[src/rtl/mem_access.sv]
// mem_access: LOAD/STORE stage over a req/ack data memory; define MEM_MISALIGN_EXC_EN to trap misaligned H/W accesses.
// Latency 1 cycle for pass-through, >=2 for memory; stall_out holds execute for the whole outstanding access.
module mem_access #(
    parameter int ADDR_W = 32,
    parameter int DATA_W = 32,
    parameter int EX_W   = 4
) (
    input  logic              clk,
    input  logic              reset,
    input  logic              pipeline_in_valid,
    input  logic [4:0]        opcode_in,
    input  logic [2:0]        funct_in,
    input  logic              nop_instr_in,
    input  logic [EX_W-1:0]   exception_in,
    input  logic              exception_in_valid,
    input  logic [DATA_W-1:0] result,
    input  logic [ADDR_W-1:0] store_addr,
    input  logic [4:0]        rd_addr_in,
    input  logic              flush_in,
    output logic              stall_out,
    output logic              dmem_req,
    output logic              dmem_we,
    output logic [ADDR_W-1:0] dmem_addr,
    output logic [DATA_W-1:0] dmem_wdata,
    output logic [3:0]        dmem_be,
    input  logic              dmem_ack,
    input  logic [DATA_W-1:0] dmem_rdata,
    output logic              pipeline_out_valid,
    output logic [4:0]        rd_addr_out,
    output logic [DATA_W-1:0] wb_data,
    output logic              wb_en,
    output logic [EX_W-1:0]   exception_out,
    output logic              exception_out_valid
);

    localparam logic [4:0] OP_LOAD  = 5'b00000;
    localparam logic [4:0] OP_STORE = 5'b01000;

`ifdef MEM_MISALIGN_EXC_EN
    localparam bit MISALIGN_EXC = 1'b1;
`else
    localparam bit MISALIGN_EXC = 1'b0;
`endif

    typedef enum logic {IDLE, BUSY} state_t;

    state_t            state_q, state_d;
    logic              stall_q, stall_d;
    logic              req_q, req_d;
    logic              we_q, we_d;
    logic [ADDR_W-1:0] addr_q, addr_d;
    logic [DATA_W-1:0] wdata_q, wdata_d;
    logic [3:0]        be_q, be_d;
    logic [2:0]        funct_q, funct_d;
    logic [1:0]        lane_q, lane_d;
    logic              ld_en_q, ld_en_d;
    logic              out_vld_q, out_vld_d;
    logic [4:0]        rd_q, rd_d;
    logic [DATA_W-1:0] wb_data_q, wb_data_d;
    logic              wb_en_q, wb_en_d;
    logic [EX_W-1:0]   exc_q, exc_d;
    logic              exc_vld_q, exc_vld_d;

    logic              capture, is_load, is_store, is_mem, misaligned;
    logic [ADDR_W-1:0] mem_addr;
    logic [3:0]        req_be;
    logic [DATA_W-1:0] req_wdata, ld_val;
    logic [7:0]        ld_byte;
    logic [15:0]       ld_half;

    assign capture  = pipeline_in_valid && !flush_in && (state_q == IDLE);
    assign is_load  = (opcode_in == OP_LOAD);
    assign is_store = (opcode_in == OP_STORE);
    assign is_mem   = (is_load || is_store) && !nop_instr_in && !exception_in_valid;
    assign mem_addr = is_store ? store_addr : result[ADDR_W-1:0];

    // funct[1:0] encodes access size for both loads and stores; funct[2] is the unsigned flag
    always_comb begin
        req_be     = 4'b1111;
        req_wdata  = result;
        misaligned = 1'b0;
        case (funct_in[1:0])
            2'b00: begin
                req_be    = 4'b0001 << mem_addr[1:0];
                req_wdata = {(DATA_W/8){result[7:0]}};
            end
            2'b01: begin
                req_be     = mem_addr[1] ? 4'b1100 : 4'b0011;
                req_wdata  = {(DATA_W/16){result[15:0]}};
                misaligned = mem_addr[0];
            end
            default: misaligned = |mem_addr[1:0];
        endcase
    end

    assign ld_byte = dmem_rdata[{lane_q, 3'b000} +: 8];
    assign ld_half = dmem_rdata[{lane_q[1], 4'b0000} +: 16];

    always_comb begin
        ld_val = dmem_rdata;
        case (funct_q[1:0])
            2'b00:   ld_val = funct_q[2] ? {{(DATA_W-8){1'b0}}, ld_byte}
                                         : {{(DATA_W-8){ld_byte[7]}}, ld_byte};
            2'b01:   ld_val = funct_q[2] ? {{(DATA_W-16){1'b0}}, ld_half}
                                         : {{(DATA_W-16){ld_half[15]}}, ld_half};
            default: ld_val = dmem_rdata;
        endcase
    end

    always_comb begin
        state_d   = state_q;
        stall_d   = stall_q;
        req_d     = req_q;
        we_d      = we_q;
        addr_d    = addr_q;
        wdata_d   = wdata_q;
        be_d      = be_q;
        funct_d   = funct_q;
        lane_d    = lane_q;
        ld_en_d   = ld_en_q;
        rd_d      = rd_q;
        wb_data_d = wb_data_q;
        exc_d     = exc_q;
        out_vld_d = 1'b0;
        wb_en_d   = 1'b0;
        exc_vld_d = 1'b0;
        case (state_q)
            IDLE: begin
                if (capture) begin
                    rd_d = rd_addr_in;
                    if (is_mem && !(MISALIGN_EXC && misaligned)) begin
                        state_d = BUSY;
                        stall_d = 1'b1;
                        req_d   = 1'b1;
                        we_d    = is_store;
                        addr_d  = {mem_addr[ADDR_W-1:2], 2'b00};
                        be_d    = req_be;
                        wdata_d = is_store ? req_wdata : '0;
                        funct_d = funct_in;
                        lane_d  = mem_addr[1:0];
                        ld_en_d = is_load && (rd_addr_in != 5'd0);
                    end else begin
                        out_vld_d = 1'b1;
                        wb_data_d = result;
                        exc_d     = exception_in;
                        exc_vld_d = exception_in_valid;
                        wb_en_d   = !nop_instr_in && !exception_in_valid && !is_store
                                    && (rd_addr_in != 5'd0);
                        // only reachable for memory ops when misaligned accesses trap
                        if (is_mem) begin
                            exc_vld_d = 1'b1;
                            exc_d     = is_load ? EX_W'(4) : EX_W'(6);
                            wb_en_d   = 1'b0;
                        end
                    end
                end
            end
            BUSY: begin
                if (dmem_ack) begin
                    state_d   = IDLE;
                    stall_d   = 1'b0;
                    req_d     = 1'b0;
                    out_vld_d = 1'b1;
                    wb_en_d   = ld_en_q;
                    wb_data_d = we_q ? '0 : ld_val;
                    exc_d     = '0;
                end
            end
            default: state_d = IDLE;
        endcase
    end

    always_ff @(posedge clk or posedge reset) begin
        if (reset) begin
            state_q   <= IDLE;
            stall_q   <= 1'b0;
            req_q     <= 1'b0;
            we_q      <= 1'b0;
            addr_q    <= '0;
            wdata_q   <= '0;
            be_q      <= '0;
            funct_q   <= '0;
            lane_q    <= '0;
            ld_en_q   <= 1'b0;
            out_vld_q <= 1'b0;
            rd_q      <= '0;
            wb_data_q <= '0;
            wb_en_q   <= 1'b0;
            exc_q     <= '0;
            exc_vld_q <= 1'b0;
        end else begin
            state_q   <= state_d;
            stall_q   <= stall_d;
            req_q     <= req_d;
            we_q      <= we_d;
            addr_q    <= addr_d;
            wdata_q   <= wdata_d;
            be_q      <= be_d;
            funct_q   <= funct_d;
            lane_q    <= lane_d;
            ld_en_q   <= ld_en_d;
            out_vld_q <= out_vld_d;
            rd_q      <= rd_d;
            wb_data_q <= wb_data_d;
            wb_en_q   <= wb_en_d;
            exc_q     <= exc_d;
            exc_vld_q <= exc_vld_d;
        end
    end

    assign stall_out           = stall_q;
    assign dmem_req            = req_q;
    assign dmem_we             = we_q;
    assign dmem_addr           = addr_q;
    assign dmem_wdata          = wdata_q;
    assign dmem_be             = be_q;
    assign pipeline_out_valid  = out_vld_q;
    assign rd_addr_out         = rd_q;
    assign wb_data             = wb_data_q;
    assign wb_en               = wb_en_q;
    assign exception_out       = exc_q;
    assign exception_out_valid = exc_vld_q;

endmodule
[config.mk]
export PLATFORM = asap7
export DESIGN_NAME = mem_access
export DESIGN_NICKNAME = d
export VERILOG_FILES = /design/src/rtl/mem_access.sv
export SDC_FILE = /design/constraint.sdc
export NUM_CORES = 1
export LEC_CHECK = 0
export BUFFER_PORTS_ARGS = -buffer_cell BUFx2_ASAP7_75t_R
export CORE_MARGIN = 2.5
export CORE_UTILIZATION = 49
export CORNER = BC
export CTS_BUF_LIST = BUFx8_ASAP7_75t_R
export DETAILED_ROUTE_END_ITERATION = 6
export PLACE_DENSITY = 0.8
export SLEW_MARGIN = 10
export SYNTH_ARGS = -nofsm -noshare
export SYNTH_HDL_FRONTEND = slang
export SYNTH_SLANG_ARGS = --single-unit
[constraint.sdc]
# times in ps, capacitances in fF
create_clock -name clk -period 281 [get_ports clk]
set_input_delay 56.2 -clock clk [delete_from_list [all_inputs] [get_ports clk]]
set_output_delay 56.2 -clock clk [all_outputs]
set_load 2 [all_outputs]
==> flow_metrics.tcl <==
set metrics [dict create \
    ys_types 34 \
    grt_pass1_vias 7724 \
    reg2reg_from "state_q" \
    crit_type "in2reg" \
    maxSlewHeadroom_pct 61.1 \
    wire_per_inst_um 2.78 \
    path_buf_inv 3 \
    routed_via_density 7.46 \
    p_per_area_nw_per_um2 12600 \
    crit_chain "BUFx2 > OR4x1 > OR3x1 > AOI21x1 > BUFx24 > BUFx3 > AOI22x1" \
    min_from "dmem_ack" \
    die_w_um 19.3 \
    post-route-util_pct 63.9 \
    syn-instance-count 709 \
    m4_usage_pct 5.94 \
    path_delay_family "simple AND/OR/NAND/NOR gates" \
    dieHeight_um 19.3 \
    syn-cell-area_sq_um 100 \
    crit_cells 7 \
    initial_core_util_pct 50.2 \
    dpl_cell_area_sq_um 123 \
    setup.worst_path.end_class "flop" \
    cts.sinks 119 \
    hpwl_um 2550 \
    vias 8641 \
    max_freq_mhz 4220 \
    final_nets 1161 \
    crit_slowest_cell "OR3x1" \
    num_rows 52 \
    clk_pin_slew_ps 11 \
    startpoint "opcode_in[4]" \
    grtUsageTotal_pct 10.2 \
    cp_max_fo 54 \
    first_iter_violations 272 \
    worst_pin_slew_ps 125 \
    io_pins 235 \
    grt_max_degree 55 \
    worstPathRequired_ps 319 \
    cts_buffers 17 \
    htree_num_levels 4 \
    setup_viol 0 \
    cp-start-kind "input port" \
    clk_latency_ps 47 \
    slowest_delay_ps 45 \
    finalCritPeriodShare_pct 84.4 \
    setup_tns_ps 0 \
    core_sq_um 199 \
    fin_worst_skew_ps 2.65 \
    hold_path.class "in2reg" \
    ctsHoldBuffers 0 \
    cts_tree "done" \
    ys_async_sr_fraction_pct 100 \
    top_usage_layer "M2" \
    max_cap_viol_count 0 \
    syn_to_final_growth_pct 27.3 \
    use_m2_pct 19.8 \
    gp_congestion 0.590 \
    io_buffer_count 232 \
    m3_usage_pct 18.9 \
    grt_pass1_wl_um 4590 \
    drive_gt1_share_pct 38.6 \
    synth.avg_cell_area_sq_um 0.141 \
    p_leak_nw 65.2 \
    ys.flop_type "DFFASRHQNx1" \
    final_area_sq_um 127 \
    ant_nets 0 \
    diodes 0 \
    min_path_cells 2 \
    cts-root-buf "BUFx8" \
    r2r_cells 6 \
    wl_um 3220 \
    firstDrtPassIters 5 \
    clockBufferDepth 2 \
    synth_warnings 1 \
    yosysSeqAreaShare_pct 45.1 \
    finalHoldViolCount 0 \
    drv_slew 0 \
    dieArea_sq_um 372 \
    drcViolationCount 0 \
    period_needed_ps 237 \
    ys_ff_latch 119 \
    post_cts.repair.setup_buffers 0 \
    cp.arrival_ps 276 \
    rsz0062_at_grt "no" \
    post_cts_resized 0 \
    grt_overflow_total 0 \
    ir_worst_vdd_mv 4.22 \
    status "completed" \
]
## where the power goes
group	switching, mW	internal [mW]	leakage (nW)
clock	0.254	0.349	3.59
combinational	0.241	0.198	48.5
sequential	0.0366	0.533	13.1
total	0.531	1.08	65.2
## cells in the final DEF (no fill, tap or decap), types with 21 or more instances in the layout
cell,n
INVx1,126
TIEHIx1,119
AO32x1,29
NAND2x1,31
AOI22x1,34
BUFx8,21
BUFx2,232
DFFASRHQNx1,119
OR2x2,24
AND2x2,38
AO21x1,105
OA21x2,22
AOI21x1,26
OA211x2,23
## cell usage after synthesis, types with 9 or more instances
library cell / count / area, sq um
OA221x2: 16 / 3.73
BUFx2: 35 / 2.55
DFFASRHQNx1: 119 / 45.1
OA21x2: 22 / 2.25
OR2x2: 24 / 2.10
INVx1: 125 / 5.47
AOI22x1: 34 / 4.96
AO221x1: 18 / 2.62
AND2x2: 38 / 3.32
AO32x1: 29 / 3.38
AOI21x1: 26 / 3.03
AO21x1: 105 / 9.19
BUFx3: 12 / 1.05
AO22x1: 9 / 1.18
OA211x2: 23 / 2.68
NAND2x1: 31 / 2.71
AND3x1: 14 / 1.22
## final timing paths
check	slack, ps	endpoint
max	44	wb_data[2]
min	16	state_q
max reg2reg	51	wb_data[2]
min reg2reg	39	wb_data[4]
max in group asynchronous	185	rd_addr_out[2]
min in group asynchronous	19	wb_data[16]
## kinds of logic after synthesis
group	after synthesis	synth area share, %
AND/OR/NAND/NOR	118	10.5
other	2	0.0875
AO/OA/AOI/OAI	289	34.1
flip-flops	119	45.1
buffers and inverters	181	10.2
## sequential cells by signal, summed over array words and instances (netlist names), 2 cells and up
register       cells
dmem_wdata        32
rd_addr_out        5
dmem_be            4
wb_data           32
funct_q            3
lane_q             2
exception_out      4
dmem_addr         30
## final cells by class
type | instances | area [sq um]
clock buffer | 21 | 3.67
clock inverter | 11 | 0.671
fill | 1154 | 72.1
inverter | 126 | 5.60
multi-input combinational | 407 | 44.6
sequential | 119 | 45.1
tap | 104 | 3.03
tie | 121 | 5.29
timing repair buffer | 249 | 19.3
## per-layer routing
| layer | up-vias | wire [um] |
|---|---|---|
| M7 | - | 0 |
| M5 | 2 | 325 |
| M1 | 3009 | - |
| M6 | 0 | 0 |
| M3 | 842 | 1410 |
| M2 | 4590 | 942 |
| M4 | 198 | 541 |
## metrics by stage
stage / hold slack (ps) / total power, mW / setup WS, ps / std cells
floorplan: 37.0 / 0.860 / 4.25 / 828
detailed placement: 38.7 / 1.02 / 16.2 / 1126
finish: 16.4 / 1.61 / 44.0 / 1158
global placement: 38.5 / 1.01 / 21.5 / 1126
CTS: 15.2 / 1.61 / 59.5 / 1158
global route: 14.9 / 1.66 / 48.8 / 1158
## worst register-to-register path, stage by stage, from the launching register on
cell	delay (ps)
DFFASRHQNx1	47
INVx1	20
AND2x2	23
AOI21x1	13
BUFx24	26
BUFx3	71
AOI22x1	15
Power figures use the tool's default switching activity.
